[src/rtl/fir_mac_serial_pkg.sv]
// Shared constants, FSM state encoding and coefficient-write payload for the serial FIR MAC.
package fir_mac_serial_pkg;

    localparam int unsigned FIR_IN_W      = 4;
    localparam int unsigned FIR_COEF_W    = 10;
    localparam int unsigned FIR_NUM_TAPS  = 11;
    localparam int unsigned FIR_ACC_W     = 18;
    localparam int unsigned FIR_SHIFT     = 7;
    localparam int unsigned FIR_OUT_W     = 8;
    localparam int unsigned TAP_SEL_W     = 4;
    localparam int unsigned TAP_CENTRE    = 10;
    localparam int unsigned SAMPLE_PERIOD = 20;

    typedef enum logic [1:0] {
        ST_IDLE  = 2'd0,
        ST_FETCH = 2'd1,
        ST_DRAIN = 2'd2,
        ST_OUT   = 2'd3
    } fir_state_t;

    typedef struct packed {
        logic [TAP_SEL_W-1:0]  addr;
        logic [FIR_COEF_W-1:0] data;
    } coeff_wr_t;

endpackage

[src/rtl/fir_coeff_regfile.sv]
// Coefficient bank: NUM_TAPS signed registers, one synchronous write port, one combinational read port.
module fir_coeff_regfile #(
    parameter int unsigned COEF_W   = 10,
    parameter int unsigned NUM_TAPS = 11,
    parameter int unsigned ADDR_W   = 4
) (
    input  logic                     i_clk,
    input  logic                     i_rst_n,
    input  logic                     i_we,
    input  logic [ADDR_W-1:0]        i_waddr,
    input  logic signed [COEF_W-1:0] i_wdata,
    input  logic [ADDR_W-1:0]        i_raddr,
    output logic signed [COEF_W-1:0] o_rdata_c
);

    logic signed [COEF_W-1:0] r_coef [NUM_TAPS];

    always_ff @(posedge i_clk or negedge i_rst_n) begin
        if (!i_rst_n) begin
            for (int i = 0; i < NUM_TAPS; i++) begin
                r_coef[i] <= '0;
            end
        end else if (i_we) begin
            for (int i = 0; i < NUM_TAPS; i++) begin
                if (i_waddr == ADDR_W'(i)) begin
                    r_coef[i] <= i_wdata;
                end
            end
        end
    end

    // Out-of-range read addresses return zero.
    always_comb begin
        o_rdata_c = '0;
        for (int i = 0; i < NUM_TAPS; i++) begin
            if (i_raddr == ADDR_W'(i)) begin
                o_rdata_c = r_coef[i];
            end
        end
    end

endmodule

[src/rtl/fir_mac_serial.sv]
// Serial MAC for the 21-tap symmetric FIR: walks 11 pre-added taps through one multiplier per
// sample frame, then rounds, scales and saturates the sum to a registered output.
module fir_mac_serial
    import fir_mac_serial_pkg::*;
(
    input  logic                         iClk12M,
    input  logic                         iRsn,
    input  logic                         iEnSample600k,
    output logic [TAP_SEL_W-1:0]         oTapSel,
    input  logic signed [FIR_IN_W-1:0]   iTapSum,
    input  logic                         iCoeffWe,
    input  logic [TAP_SEL_W-1:0]         iCoeffAddr,
    input  logic signed [FIR_COEF_W-1:0] iCoeffData,
    output logic                         oCoeffErr,
    output logic signed [FIR_OUT_W-1:0]  oFirOut,
    output logic                         oFirValid,
    output logic                         oOverrun,
    output logic                         oBusy
);

    localparam logic [TAP_SEL_W-1:0]        L_TAP_LAST = TAP_SEL_W'(TAP_CENTRE);
    localparam logic signed [FIR_ACC_W-1:0] L_RND      = FIR_ACC_W'(1 << (FIR_SHIFT - 1));
    localparam logic signed [FIR_ACC_W-1:0] L_OUT_MAX  = FIR_ACC_W'((1 << (FIR_OUT_W - 1)) - 1);
    localparam logic signed [FIR_ACC_W-1:0] L_OUT_MIN  = FIR_ACC_W'(-(1 << (FIR_OUT_W - 1)));

    fir_state_t                   r_state;
    fir_state_t                   w_state_nxt;
    logic [TAP_SEL_W-1:0]         r_tap_sel;
    logic [TAP_SEL_W-1:0]         w_tap_sel_nxt;
    logic                         r_drain_last;
    logic                         w_drain_last_nxt;
    logic                         w_clr_acc;
    logic                         w_do_out;

    logic [TAP_SEL_W-1:0]         r_sel_d;
    logic                         r_mul_en;
    logic                         r_acc_en;
    logic signed [FIR_ACC_W-1:0]  r_prod;
    logic signed [FIR_ACC_W-1:0]  r_acc;
    logic signed [FIR_OUT_W-1:0]  r_fir_out;
    logic                         r_fir_valid;
    logic                         r_overrun;
    logic                         r_coeff_err;
    logic                         r_busy;
    coeff_wr_t                    r_pend;
    logic                         r_pend_vld;

    logic                         w_idle;
    logic                         w_wr_ok;
    logic                         w_pend_commit;
    logic                         w_rf_we;
    logic [TAP_SEL_W-1:0]         w_rf_addr;
    logic signed [FIR_COEF_W-1:0] w_rf_data;
    logic signed [FIR_COEF_W-1:0] w_coef_c;
    logic signed [FIR_ACC_W-1:0]  w_tap_ext;
    logic signed [FIR_ACC_W-1:0]  w_coef_ext;
    logic signed [FIR_ACC_W-1:0]  w_prod;
    logic signed [FIR_ACC_W-1:0]  w_sum;
    logic signed [FIR_ACC_W-1:0]  w_shr;
    logic signed [FIR_OUT_W-1:0]  w_sat;

    assign w_idle  = (r_state == ST_IDLE);
    assign w_wr_ok = iCoeffWe && w_idle && (iCoeffAddr <= L_TAP_LAST);

    // A write that coincides with a frame start is parked until the frame ends, so that frame sees the old value.
    assign w_pend_commit = (r_state == ST_OUT) && r_pend_vld;
    assign w_rf_we       = (w_wr_ok && !iEnSample600k) || w_pend_commit;
    assign w_rf_addr     = w_pend_commit ? r_pend.addr : iCoeffAddr;
    assign w_rf_data     = w_pend_commit ? $signed(r_pend.data) : iCoeffData;

    fir_coeff_regfile #(
        .COEF_W   (FIR_COEF_W),
        .NUM_TAPS (FIR_NUM_TAPS),
        .ADDR_W   (TAP_SEL_W)
    ) u_coeff_regfile (
        .i_clk     (iClk12M),
        .i_rst_n   (iRsn),
        .i_we      (w_rf_we),
        .i_waddr   (w_rf_addr),
        .i_wdata   (w_rf_data),
        .i_raddr   (r_sel_d),
        .o_rdata_c (w_coef_c)
    );

    assign w_tap_ext  = FIR_ACC_W'(iTapSum);
    assign w_coef_ext = FIR_ACC_W'(w_coef_c);
    assign w_prod     = w_tap_ext * w_coef_ext;

    // Final sum includes the last product, which lands on the same edge the output is registered.
    assign w_sum = r_acc + r_prod;
    assign w_shr = (w_sum + L_RND) >>> FIR_SHIFT;

    always_comb begin
        w_sat = FIR_OUT_W'(w_shr);
        if (w_shr > L_OUT_MAX) begin
            w_sat = FIR_OUT_W'(L_OUT_MAX);
        end else if (w_shr < L_OUT_MIN) begin
            w_sat = FIR_OUT_W'(L_OUT_MIN);
        end
    end

    always_ff @(posedge iClk12M or negedge iRsn) begin
        if (!iRsn) begin
            r_state <= ST_IDLE;
        end else begin
            r_state <= w_state_nxt;
        end
    end

    always_comb begin
        w_state_nxt      = r_state;
        w_tap_sel_nxt    = '0;
        w_drain_last_nxt = 1'b0;
        w_clr_acc        = 1'b0;
        w_do_out         = 1'b0;
        unique case (r_state)
            ST_IDLE: begin
                if (iEnSample600k) begin
                    w_state_nxt = ST_FETCH;
                    w_clr_acc   = 1'b1;
                end
            end
            ST_FETCH: begin
                if (r_tap_sel == L_TAP_LAST) begin
                    w_state_nxt = ST_DRAIN;
                end else begin
                    w_tap_sel_nxt = r_tap_sel + TAP_SEL_W'(1);
                end
            end
            ST_DRAIN: begin
                if (r_drain_last) begin
                    w_state_nxt = ST_OUT;
                    w_do_out    = 1'b1;
                end else begin
                    w_drain_last_nxt = 1'b1;
                end
            end
            ST_OUT: begin
                w_state_nxt = ST_IDLE;
            end
            default: begin
                w_state_nxt = ST_IDLE;
            end
        endcase
    end

    always_ff @(posedge iClk12M or negedge iRsn) begin
        if (!iRsn) begin
            r_tap_sel    <= '0;
            r_drain_last <= 1'b0;
            r_sel_d      <= '0;
            r_mul_en     <= 1'b0;
            r_acc_en     <= 1'b0;
            r_prod       <= '0;
            r_acc        <= '0;
            r_fir_out    <= '0;
            r_fir_valid  <= 1'b0;
            r_overrun    <= 1'b0;
            r_coeff_err  <= 1'b0;
            r_busy       <= 1'b0;
            r_pend       <= '0;
            r_pend_vld   <= 1'b0;
        end else begin
            r_tap_sel    <= w_tap_sel_nxt;
            r_drain_last <= w_drain_last_nxt;
            r_busy       <= (w_state_nxt != ST_IDLE);
            r_overrun    <= iEnSample600k && !w_idle;
            r_coeff_err  <= iCoeffWe && !w_wr_ok;
            r_fir_valid  <= w_do_out;
            // Tap select at t, product at t+1 edge, accumulate at t+2 edge.
            r_sel_d      <= r_tap_sel;
            r_mul_en     <= (r_state == ST_FETCH);
            r_acc_en     <= r_mul_en;
            if (r_mul_en) begin
                r_prod <= w_prod;
            end
            if (w_clr_acc) begin
                r_acc <= '0;
            end else if (r_acc_en) begin
                r_acc <= w_sum;
            end
            if (w_do_out) begin
                r_fir_out <= w_sat;
            end
            if (w_wr_ok && iEnSample600k) begin
                r_pend_vld <= 1'b1;
                r_pend     <= '{addr: iCoeffAddr, data: iCoeffData};
            end else if (w_pend_commit) begin
                r_pend_vld <= 1'b0;
            end
        end
    end

    assign oTapSel   = r_tap_sel;
    assign oCoeffErr = r_coeff_err;
    assign oFirOut   = r_fir_out;
    assign oFirValid = r_fir_valid;
    assign oOverrun  = r_overrun;
    assign oBusy     = r_busy;

endmodule
[config.mk]
export PLATFORM = asap7
export DESIGN_NAME = fir_mac_serial
export DESIGN_NICKNAME = d
export VERILOG_FILES = /design/src/rtl/fir_mac_serial_pkg.sv /design/src/rtl/fir_coeff_regfile.sv /design/src/rtl/fir_mac_serial.sv
export SDC_FILE = /design/constraint.sdc
export NUM_CORES = 1
export LEC_CHECK = 0
export ABC_CLOCK_PERIOD_IN_PS = 1010
export BUFFER_PORTS_ARGS = -buffer_cell BUFx2_ASAP7_75t_R
export CAP_MARGIN = 20
export CORE_ASPECT_RATIO = 0.5
export CORE_MARGIN = 1
export CORE_UTILIZATION = 35
export CORNER = BC
export CTS_CLUSTER_DIAMETER = 40
export DETAILED_ROUTE_END_ITERATION = 8
export SYNTH_ARGS = -nofsm -noshare
export SYNTH_HDL_FRONTEND = slang
export SYNTH_SLANG_ARGS = --single-unit
[constraint.sdc]
# times in ps, capacitances in fF
create_clock -name iClk12M -period 1010 [get_ports iClk12M]
set_input_delay 50.5 -clock iClk12M [delete_from_list [all_inputs] [get_ports iClk12M]]
set_output_delay 50.5 -clock iClk12M [all_outputs]
set_load 5 [all_outputs]
-- Word-level counts from Yosys, hierarchy flattened
Cells that the tools add are included.
- add/sub/neg operators: 3
- multiply operators: 1
- magnitude comparators: 3
- equality and inequality tests: 24
- mux-type cells: 31
- reduce and logical (&&, ||, !) cells: 28
- operator list (operator ; number):
    $mux W10 ; 12
    $mux W18 ; 2
    $eq A4 B3 Y1 const B ; 8
    $eq A4 B4 Y1 const B ; 7
    $reduce_and A2 Y1 ; 11
    $add A18 B18 Y18 ; 1
    $add A18 B8 Y18 const B ; 1
    $eq A4 B2 Y1 const B ; 4
    $mux W8 ; 2
    $mul A4 B10 Y14 ; 1
    $mux W4 ; 3
    $gt A11 B8 Y1 const B ; 1
    $lt A11 B8 Y1 const B ; 1
    $eq A4 B1 Y1 const B ; 2
    $logic_not A4 Y1 ; 2
    $mux W1 ; 8
    $pmux W2 S4 ; 1
    $logic_and A1 B1 Y1 ; 7
    $mux W2 ; 3
    $reduce_bool A2 Y1 ; 3
    $add A4 B1 Y4 const B ; 1
    $eq A2 B2 Y1 const B ; 2
    $le A4 B4 Y1 const B ; 1
    $logic_not A1 Y1 ; 3
    3 further kinds ; 3
- bits in registers: 186
- input port bits: 22
- output and inout bits: 16
- logic and storage cells: 117

-- Depth between registers and ports, before layout
Gate-level depths: netlist (run 1).
- word-level depth: 13
- gate-level depth with buffers: 25
- depth with buffers taken out: 24

-- Cells and area by module
From an unflattened synthesis (run 1), not the netlist that was laid out.
- cells, all modules: 1230
- area total of the unflattened synthesis: 174.289 µm²
- modules (own cells, without submodules) (module ; times used ; cells each ; area each (µm²)):
    fir_mac_serial ; 1 ; 674 ; 90.629
    fir_coeff_regfile ; 1 ; 556 ; 83.660

-- Worst setup path before layout (run 1)
No wires, ideal clock.
- kind: reg-to-reg
- from: register r_sel_d[2]
- to: register r_prod[11]
- library setup time: 14.7 ps
- arrival: 553.7 ps
- data required time: 995.3 ps
- setup slack: 441.6 ps
- cell stages (with the launch flop): 23
- buffers on the path: 1
- clock period less this slack: 568.4 ps
- cell sequence: DFFASRHQNx1 -> BUFx6f -> INVx4 -> OR4x2 -> OA222x2 -> OA21x2 -> OAI21x1 -> AND2x2 -> FAx1 -> INVx1 -> FAx1 -> FAx1 -> AND3x1 -> FAx1 -> OA21x2 -> OA21x2 -> OA22x2 -> MAJx2 -> OAI22x1 -> MAJx2 -> AO32x1 -> XNOR2x2 -> OA21x2
- longest elaborated chain between the ends: 13
- elaborated cells on any way between the ends: 23
- classes of those cells: mul (1); eq/ne (10); mux (11); reduce/logical (1)
- RTL lines (what ; RTL line ; source):
    start, declared ; fir_mac_serial.sv:35 ; logic [TAP_SEL_W-1:0] r_sel_d;
    start signal, assigned ; fir_mac_serial.sv:171 ; r_sel_d <= r_tap_sel;
    $logic_not A4 Y1 ; fir_coeff_regfile.sv:36 ; if (i_raddr == ADDR_W'(i)) begin
    $mux W10 (10 in a row) ; fir_coeff_regfile.sv:36 ;
    $mux W10 (*) ; fir_coeff_regfile.sv:36 ;
    $mul A4 B10 Y14 (*) ; fir_mac_serial.sv:87 ; assign w_prod = w_tap_ext * w_coef_ext;
    end signal, assigned ; fir_mac_serial.sv:175 ; r_prod <= w_prod;
    end, declared ; fir_mac_serial.sv:38 ; logic signed [FIR_ACC_W-1:0] r_prod;
Mark *: on every way between the ends. The rest lies on a longest branch, timed or not.
A chain may end at the register's enable or synchronous reset.

-- Final worst setup path (run 1)
- from: register r_sel_d[0]
- to: register r_prod[11]
The elaborated chain is that of the path after synthesis.

==> results.ini, run 1 <==
[status]
outcome=finished, violations left
violations=max-slew violations

[timing]
timing.final.hold_violations=0
relSlewSlack=-0.0421
setup_ws_ps=351
maxSlewViolCount=62
fin_tns_setup_ps=0
fmax_mhz=1520
rsz0062_at_grt=no
tightestPinTransition_ps=333
min_period_ps=659
finClkSkew_ps=15.3
setup_viol=0
min_period_over_period=0.652

[critical_path]
required_ps=1054
cp.arrival_ps=703
path_class=reg2reg
crit_fanout=15
critPathCaptureType=flip-flop
cp-start-kind=flip-flop

[worst_hold_path]
min_path_type=in2reg

[layout]
regArea_um2=69.0
antennaDiodeCount=0
stdcell_area_um2=183
fillCellCount=2201
multiInputGateArea_um2=84.0
finish.net_count=1384
area_growth_pct=12.0
final_core_util=0.397
final_layout_size_suffix_gt1_frac=0.334

[die]
start_util=0.354
core_um2=460
io_pins=38
die-area_um2=562
std_cell_rows=56
die_h_um=17.3
die_x_um=32.5

[place]
port_buffers=37
place_hpwl_mm=2.53
post-place-ws_ps=365
gp_congestion=0.580
place_area_um2=174

[synth]
synth-simple-area-share=0.200
ys_seq_area_frac=0.423
yosysTopAreaCell=DFFASRHQNx1
synth_compound_area_frac=0.207
synth_xor_area_frac=0.0609
ys_ff_latch=182
synth_area_leaders=DFFASRHQNx1 42%, NAND2x1 9.3%, OA21x2 9.3%, XNOR2x2 4.0%, INVx1 3.4%
synthAdderAreaFrac=0.0474
synth.distinct_cells=45
ys.warnings.count=1
async_flop_share=1.00
syn_area_um2=163
synth_comb_area_leader=compound AO/OA/AOI/OAI gates
synth_top_area_share=0.423
syn_inst=1138
ys.flop_type=DFFASRHQNx1
avgSynthCellArea_um2=0.143

[clock_network]
cts_root_buf=BUFx8
clk_pin_slew_ps=15
clk_latency_ps=69
ctsResizeCount=0
tritoncts=built
cts_made_buffers=17
cts_sinks=182
cts_max_level=4
clock_path_buffers=2

[routing]
postRouteAntennaNets=0
drc=0
dr_wl_m4_um=222
wl_mm=3.36
drt-initial-drc-count=227
wl_m2_mm=1.41
num_vias=10800
drt-vias-per-instance=7.23
wl_m3_mm=1.65
dr.pass1.iters=4
wire_per_inst_um=2.25

[global_route]
grt_max_degree=130
grt.total_usage=0.0730
grt_pass1_wl_mm=5.24
grt_pass1_vias=9622
overflow=0

[run]
maxCapViolCount=0

Yosys cell counts, types with 22 or more instances:
master,number
XNOR2x2,41
NOR2x1,27
OR3x1,28
INVx1,128
FAx1,25
AND3x1,35
OA22x2,22
AND2x2,54
AO21x1,44
DFFASRHQNx1,182
OA21x2,149
BUFx2,48
NAND2x1,174
worst max-delay path: stages, from the launching register on:
cell	delay, ps
DFFASRHQNx1	73
NAND2x1	59
OR3x2	33
OA222x2	29
OA21x2	17
OAI21x1	14
AND2x2	23
FAx1	28
INVx1	15
FAx1	48
FAx1	58
AND3x1	29
FAx1	27
OA21x2	24
OA21x2	16
OA22x2	22
MAJx2	22
OAI22x1	16
MAJx2	21
AO32x1	19
XNOR2x2	21
OA21x2	14
path summary, 6_finish.rpt:
path | start | endpoint | slack, ps | depth (start not counted)
worst min register to register | oTapSel[3] | r_sel_d[3] | 32 | 1
min in group asynchronous | iRsn | r_acc[4] | 7 | 1
worst max register to register | r_sel_d[0] | r_prod[11] | 351 | 21
max in group asynchronous | iRsn | u_coeff_regfile.r_coef[68] | 858 | 2
worst min-delay path | iCoeffWe | oCoeffErr | 6 | 3
worst max-delay path | r_sel_d[0] | r_prod[11] | 351 | 21
routing by layer:
metal,vias up,track usage,part of all wire
M7,-,0,0
M6,0,0,0
M5,2,0.0163,0.021
M4,62,0.0155,0.066
M3,456,0.145,0.49
M2,6299,0.180,0.42
M1,3941,-,-
layout by cell type, fill, tap and decap left out, types with 27 or more instances in the layout:
master | netlist | final
DFFASRHQNx1 | 182 | 182
TIEHIx1 | 1 | 182
NAND2x1 | 174 | 174
OA21x2 | 149 | 149
INVx1 | 128 | 128
AND2x2 | 54 | 54
BUFx2 | 48 | 51
AO21x1 | 44 | 44
XNOR2x2 | 41 | 41
AND3x1 | 35 | 35
OR3x1 | 28 | 28
NOR2x1 | 27 | 27
timing repair:
action,in CTS,in global routing
endpoints found under the hold margin,14,0
hold buffers,14,0
setup buffers,0,0
kinds of logic after synthesis:
logic type,after synthesis
AND/OR/NAND/NOR,363
other,1
XOR/XNOR,62
buffers and inverters,186
AO/OA/AOI/OAI,299
flip-flops,182
adder cells (fa/ha/maj),45
registers in the layout, indices dropped and copies added (netlist names):
signal,count
oFirValid,1
oFirOut,8
r_prod,14
oTapSel,4
r_pend,14
u_coeff_regfile.r_coef,110
r_drain_last,1
oBusy,1
oCoeffErr,1
r_mul_en,1
r_state,2
r_acc,18
r_pend_vld,1
r_sel_d,4
r_acc_en,1
oOverrun,1
layout make-up:
class	instances	area share
repair buffers	53	0.0218
multi-input cells	769	0.460
tie cells	182	0.0436
clock inverters	11	0.0117
well taps	141	0.0225
flip-flops and latches	182	0.378
clock buffers	19	0.0304
inverters	132	0.0323
per-stage QoR:
step                instances  hold WS, ps
floorplan                1319         33.6
global placement         1445         37.7
detailed placement       1445         38.8
CTS                      1489         1.62
global route             1489         4.44
finish                   1489         5.93
Power of run 1 is left out: the tool's default activity adds up to more than one toggle a clock period on the data nets, which glitch-free logic cannot reach.
==> run 2: changes to the inputs <==
Settings changed: ABC_CLOCK_PERIOD_IN_PS 1010 to 660.
Clock period 1010 ps to 660 ps, I/O delays scaled along.
==> run 2 against run 1 <==
Effect of this change:
- the run now ends clean
- critical path depth stayed put
- fmax is 6.6% higher
- cell count is 1.6% higher
- global-route usage is 0.15 points higher
- hold slack worse by 4.0 ps
- core utilization is 0.57 points higher
- die area stayed put
- final area is 1.4% higher
==> results.ini, run 2 (same netlist as run 1, synthesis figures left out) <==
[status]
outcome=completed

[timing]
fin_tns_setup_ps=0  ; unchanged
finClkSkew_ps=11.9  ; -3.47 ps
fmax_mhz=1620  ; +6.6%
timing.final.hold_violations=0  ; unchanged
setup_viol=0  ; unchanged
rsz0062_at_grt=no
tightestPinTransition_ps=315  ; -18.1 ps
min_period_over_period=0.936  ; +0.284
maxSlewViolCount=0  ; -100%
relSlewSlack=0.0146  ; +0.0567
min_period_ps=618  ; -41.0 ps

[layout]
most-common-layout-cells=182 x DFFASRHQNx1, 182 x TIEHIx1, 174 x NAND2x1
finish.net_count=1406  ; +1.6%
regArea_um2=69.0  ; unchanged
fillCellCount=2141  ; -2.7%
regMostFlops=u_coeff_regfile.r_coef
final_layout_size_suffix_gt1_frac=0.345  ; +0.0117
instances_no_fill=1513  ; +1.6%
final_core_util=0.402  ; +0.00573
area_growth_pct=13.6
antennaDiodeCount=0  ; unchanged
reg.largest.list=u_coeff_regfile.r_coef (110), r_acc (18)
multiInputGateArea_um2=84.0  ; unchanged
largest_register_ffs=110  ; unchanged

[place]
place_inst=1450  ; +0.35%
port_buffers=37  ; unchanged
gp_congestion=0.573  ; -1.1%
place_hpwl_mm=2.53  ; +0.25%

[critical_path]
crit_fanout=10  ; -5
cp.arrival_ps=663  ; -40 ps
r2r_setup_slack_ps=42  ; -309 ps
critPathCaptureType=flip-flop
path_class=reg2reg
r2r_start=r_sel_d[3]
rr_worst_depth=21  ; unchanged
cp-start-kind=flip-flop
required_ps=705  ; -349 ps
r2r-end=r_prod[11]

[routing]
wl_mm=3.40  ; +1.3%
drt-vias-per-instance=7.18  ; -0.71%
num_vias=10900  ; +0.89%
drt-initial-drc-count=258  ; +14%
dr.pass1.iters=4  ; unchanged
postRouteAntennaNets=0  ; unchanged
wire_per_inst_um=2.25  ; -0.35%
drc=0  ; unchanged

[die]
die_h_um=17.3  ; unchanged
std_cell_rows=56  ; unchanged
io_pins=38  ; unchanged
die_x_um=32.5  ; unchanged
start_util=0.354  ; unchanged
core_um2=460  ; unchanged
die-area_um2=562  ; unchanged

[clock_network]
tritoncts=built
cts_max_level=4  ; unchanged
cts_setup_buffers=0  ; unchanged
cts_made_buffers=17  ; unchanged
clock_path_buffers=2  ; unchanged
clk_pin_slew_ps=11  ; -4 ps
ctsResizeCount=0  ; unchanged
cts_sinks=182  ; unchanged
clk_latency_ps=67  ; -2 ps
cts_root_buf=BUFx8
cts_hold_buffers=31  ; +17

[global_route]
grt.total_usage=0.0745  ; +0.00146
use_m3=0.150  ; +0.00468
grt_util_m4=0.0209  ; +0.00547
use_m2=0.180  ; about the same
grt-busiest-layer=M2
grt_pass1_vias=9855  ; +2.4%
overflow=0  ; unchanged
grt_max_degree=95  ; -27%
grt_pass1_wl_mm=5.34  ; +1.8%

[worst_hold_path]
min_path_type=in2async

[run]
maxCapViolCount=0  ; unchanged

## run 2: cell types whose count changed in the layout (fill, tap and decap cells not counted), sizes merged
cell,delta
BUF,+23
CKINVDC,+2
INV,-1
## run 2: layout make-up
cell class                 count  area share
clock inverter                12      0.0152
inverter                     132      0.0319
multi-input combinational    769       0.453
tie                          182      0.0430
tap                          141      0.0222
timing repair buffer          75      0.0305
sequential                   182       0.372
clock buffer                  20      0.0315
## run 2: through the flow
step                      setup WS (ps)  area (um^2)  hold WS (ps)
after global routing               15.4          185          3.47
after floorplan                    91.6          171          16.1
final                              42.1          185          1.90
after detailed placement           48.2          174          38.2
after CTS                          41.6          185         0.337
after global placement             57.9          174          37.6
## run 2: worst max-delay path by stage
stage                      end  cells past startpoint  startpoint
floorplan           r_prod[11]                     22  r_sel_d[2]
global placement    r_prod[11]                     21  r_sel_d[3]
detailed placement  r_prod[11]                     21  r_sel_d[3]
CTS                 r_prod[11]                     21  r_sel_d[3]
global route        r_prod[11]                     21  r_sel_d[3]
finish              r_prod[11]                     21  r_sel_d[3]
## run 2: worst max-delay path: stages (launching register included)
cell         delay (ps)
DFFASRHQNx1          70
INVx5                15
OR4x1                50
OA222x2              29
OA21x2               14
OAI21x1              17
AND2x2               24
FAx1                 28
INVx1                14
FAx1                 48
FAx1                 58
AND3x1               29
FAx1                 28
OA21x2               24
OA21x2               16
OA22x2               22
MAJx2                22
OAI22x1              15
MAJx2                21
AO32x1               19
XNOR2x2              21
OA21x2               14
## run 2: routing by layer
metal | wire (um) | vias up
M7 | 0 | -
M6 | 0 | 0
M5 | 48 | 0
M4 | 253 | 53
M3 | 1690 | 511
M2 | 1410 | 6306
M1 | - | 3986
Power of run 2 is left out for the same reason.
==> run 3: changes to the inputs <==
Settings changed: ABC_AREA from default to 1.
==> run 3 against run 2 <==
Effect of this change:
- count of clock-buffer cells in the layout rose by 1
- register-to-register slack gained 14 ps
- sequential share of layout area fell by 0.61 points
- hold slack got worse by 2.1 ps
- setup slack better by 14 ps
- global-route usage hardly changed
- critical endpoint unchanged
- the run now ends with negative hold slack unresolved
- critical path type unchanged
- highest routed layer unchanged
- flip-flop and latch count unchanged
- first-iteration DRC count is 8.9% higher
==> results.ini, run 3 <==
[status]
outcome=finished, violations left
violations=negative hold slack

[layout]
largest_register_ffs=110  ; unchanged
antennaDiodeCount=0  ; unchanged
regArea_um2=69.0  ; unchanged
most-common-layout-cells=190 x NOR2x1, 182 x INVx1, 182 x DFFASRHQNx1, 182 x TIEHIx1, 156 x AO21x1
regMostFlops=u_coeff_regfile.r_coef
fillCellCount=2318  ; +8.3%
final_layout_size_suffix_gt1_frac=0.175  ; -0.171
final_common_cell=NOR2x1
reg.largest.list=u_coeff_regfile.r_coef (110), r_acc (18)
finish.net_count=1500  ; +6.7%
stdcell_area_um2=188  ; +1.7%
multiInputGateArea_um2=85.0  ; +1.2%
area_growth_pct=13.1

[synth]
ys_ff_latch=182  ; unchanged
syn_area_um2=167  ; +2.1%
synth.distinct_cells=41  ; -8.9%
synth.most_common_cell=NOR2x1
synth_top_area_share=0.414  ; -0.00862
async_flop_share=1.00  ; unchanged
ys.flop_type=DFFASRHQNx1
ys_seq_area_frac=0.414  ; -0.00862
yosysTopAreaCell=DFFASRHQNx1
syn_inst=1231  ; +8.2%
ys.warnings.count=1  ; unchanged
synth_area_leaders=DFFASRHQNx1 41%, NOR2x1 10%, AO21x1 8.2%, INVx1 4.8%, OAI21x1 4.4%
synth_commonest_cells=190 x NOR2x1, 182 x DFFASRHQNx1, 182 x INVx1
avgSynthCellArea_um2=0.135  ; -5.6%

[clock_network]
clk_latency_ps=67  ; about the same
cts_hold_buffers=34  ; +9.7%
cts_setup_buffers=0  ; unchanged
cts_max_level=4  ; unchanged
cts_made_buffers=17  ; unchanged
tritoncts=built
ctsResizeCount=0  ; unchanged
clock_path_buffers=2  ; unchanged
cts_root_buf=BUFx8
clk_pin_slew_ps=16  ; +5 ps
cts_sinks=182  ; unchanged

[die]
start_util=0.358  ; +0.00357
core_um2=465  ; +1.1%
std_cell_rows=56  ; unchanged
io_pins=38  ; unchanged
die_x_um=32.9  ; +0.97%
die-area_um2=572  ; +1.9%
die_h_um=17.4  ; +0.92%

[timing]
relSlewSlack=0.167  ; +0.153
timing.final.hold_violations=1  ; +1
finClkSkew_ps=13.0  ; +1.08 ps
fmax_mhz=1660  ; +2.4%
rsz0062_at_grt=no
fin_tns_setup_ps=0  ; unchanged
maxSlewViolCount=0  ; unchanged
tightestPinTransition_ps=267  ; -48.8 ps
min_period_over_period=0.915  ; -0.0216
min_period_ps=604  ; -14.2 ps
fin_hold_ws_ps=-0.175  ; -2.07 ps
setup_viol=0  ; unchanged

[critical_path]
r2r_start=r_sel_d[3]
cp-start-kind=flip-flop
crit_start=r_sel_d[3]
cp.arrival_ps=646  ; -17 ps
required_ps=702  ; -3 ps
crit_fanout=10  ; unchanged
critPathCaptureType=flip-flop
path_class=reg2reg

[routing]
maxUsedRoutingLayer=M5
drt-vias-per-instance=6.98  ; -2.7%
drt-initial-drc-count=281  ; +8.9%
wl_m2_mm=1.46  ; +3.8%
postRouteAntennaNets=0  ; unchanged
wire_per_inst_um=2.13  ; -5.0%
wl_mm=3.43  ; +0.88%
wl_m3_mm=1.61  ; -4.6%
num_vias=11200  ; +3.3%
dr_wl_m4_um=298  ; +18%
dr.pass1.iters=4  ; unchanged
drc=0  ; unchanged

[place]
place_hpwl_mm=2.54  ; +0.20%
gp_congestion=0.578  ; +0.91%
port_buffers=37  ; unchanged
place_area_um2=177  ; +1.7%

[power]
power_frac_comb=0.663
peakVddDrop_mv=8.25
leakage_nw=96.4
power_density_nw_per_um2=19300
seqPwrFrac=0.209
power_switching_share=0.447
power_frac_clock=0.128
internal_power_mw=2.01
p_switching_mw=1.62

[global_route]
overflow=0  ; unchanged
grt_pass1_wl_mm=5.35  ; +0.28%
grt_max_degree=96  ; +1.1%
grt_pass1_vias=9823  ; -0.32%
grt.total_usage=0.0743  ; -0.000176

[worst_hold_path]
min_path_type=in2async

[run]
maxCapViolCount=0  ; unchanged

## run 3: logic make-up (layout without fill, tap and decap cells)
kind of cell,after synthesis,count (layout),synth area share
and+or+nand+nor,396,396,0.221
AOI/OAI and AO/OA,340,340,0.214
buffers and inverters,241,295,0.0749
DFF,182,182,0.414
xor gates and xnor gates,46,46,0.0444
adders and majority gates,25,25,0.0306
other,1,182,0.000263
## run 3: final cells by class
type,count,area share
clock inverter,11,0.0131
sequential,182,0.366
inverter,189,0.0449
timing repair buffer,74,0.0292
tie,182,0.0423
clock buffer,21,0.0311
multi-input combinational,807,0.451
tap,141,0.0218
## run 3: worst paths after layout
path                       slack (ps)         end  cells after the start
hold / removal                   -0.2   r_pend[7]                      3
min in group iClk12M                4   r_pend[5]                      4
hold reg to reg                    36  r_sel_d[3]                      1
setup / recovery                   56  r_prod[11]                     25
setup reg to reg                   56  r_prod[11]                     25
max in group asynchronous         496    r_acc[8]                      4
## run 3: worst max-delay path: stages, from the launching register on
cell and delay [ps]:
DFFASRHQNx1 66, AND2x2 37, NAND2x1 22, INVx1 18
AOI22x1 14, OA211x2 21, OA21x2 16, OA211x2 19
OA211x2 21, OAI21x1 15, AND2x2 23, FAx1 42
FAx1 64, INVx1 21, NOR2x2 14, FAx1 17
INVx1 16, AO21x1 17, AND2x2 17, NAND2x1 11
AO21x1 18, NOR2x1 8, INVx1 10, AO21x1 15
XNOR2x2 21, AO21x1 13
## run 3: metrics by stage
stage	worst slack (ps)	power [mW]	instances	utilization
5_1_grt	34.6	3.78	1607	0.405
3_3_place_gp	78.0	3.17	1539	0.381
6_report	56.4	3.63	1607	0.405
4_1_cts	67.5	3.65	1605	0.404
2_1_floorplan	110	2.98	1412	-
3_5_place_dp	72.8	3.18	1539	0.381
## run 3: metal layers
layer	track usage	up-vias
M7	0	-
M6	0	0
M5	0.0148	0
M4	0.0174	52
M1	-	4167
M3	0.140	568
M2	0.192	6430
## run 3: power by group through the flow
stage / clock network, mW / registers [mW] / logic, mW
after global placement: 0 / 0.764 / 2.41
after global routing: 0.484 / 0.766 / 2.53
after floorplan: 0 / 0.726 / 2.26
after detailed placement: 0 / 0.764 / 2.42
final: 0.466 / 0.757 / 2.41
after CTS: 0.471 / 0.756 / 2.43
(Power assumes the default switching activity.)
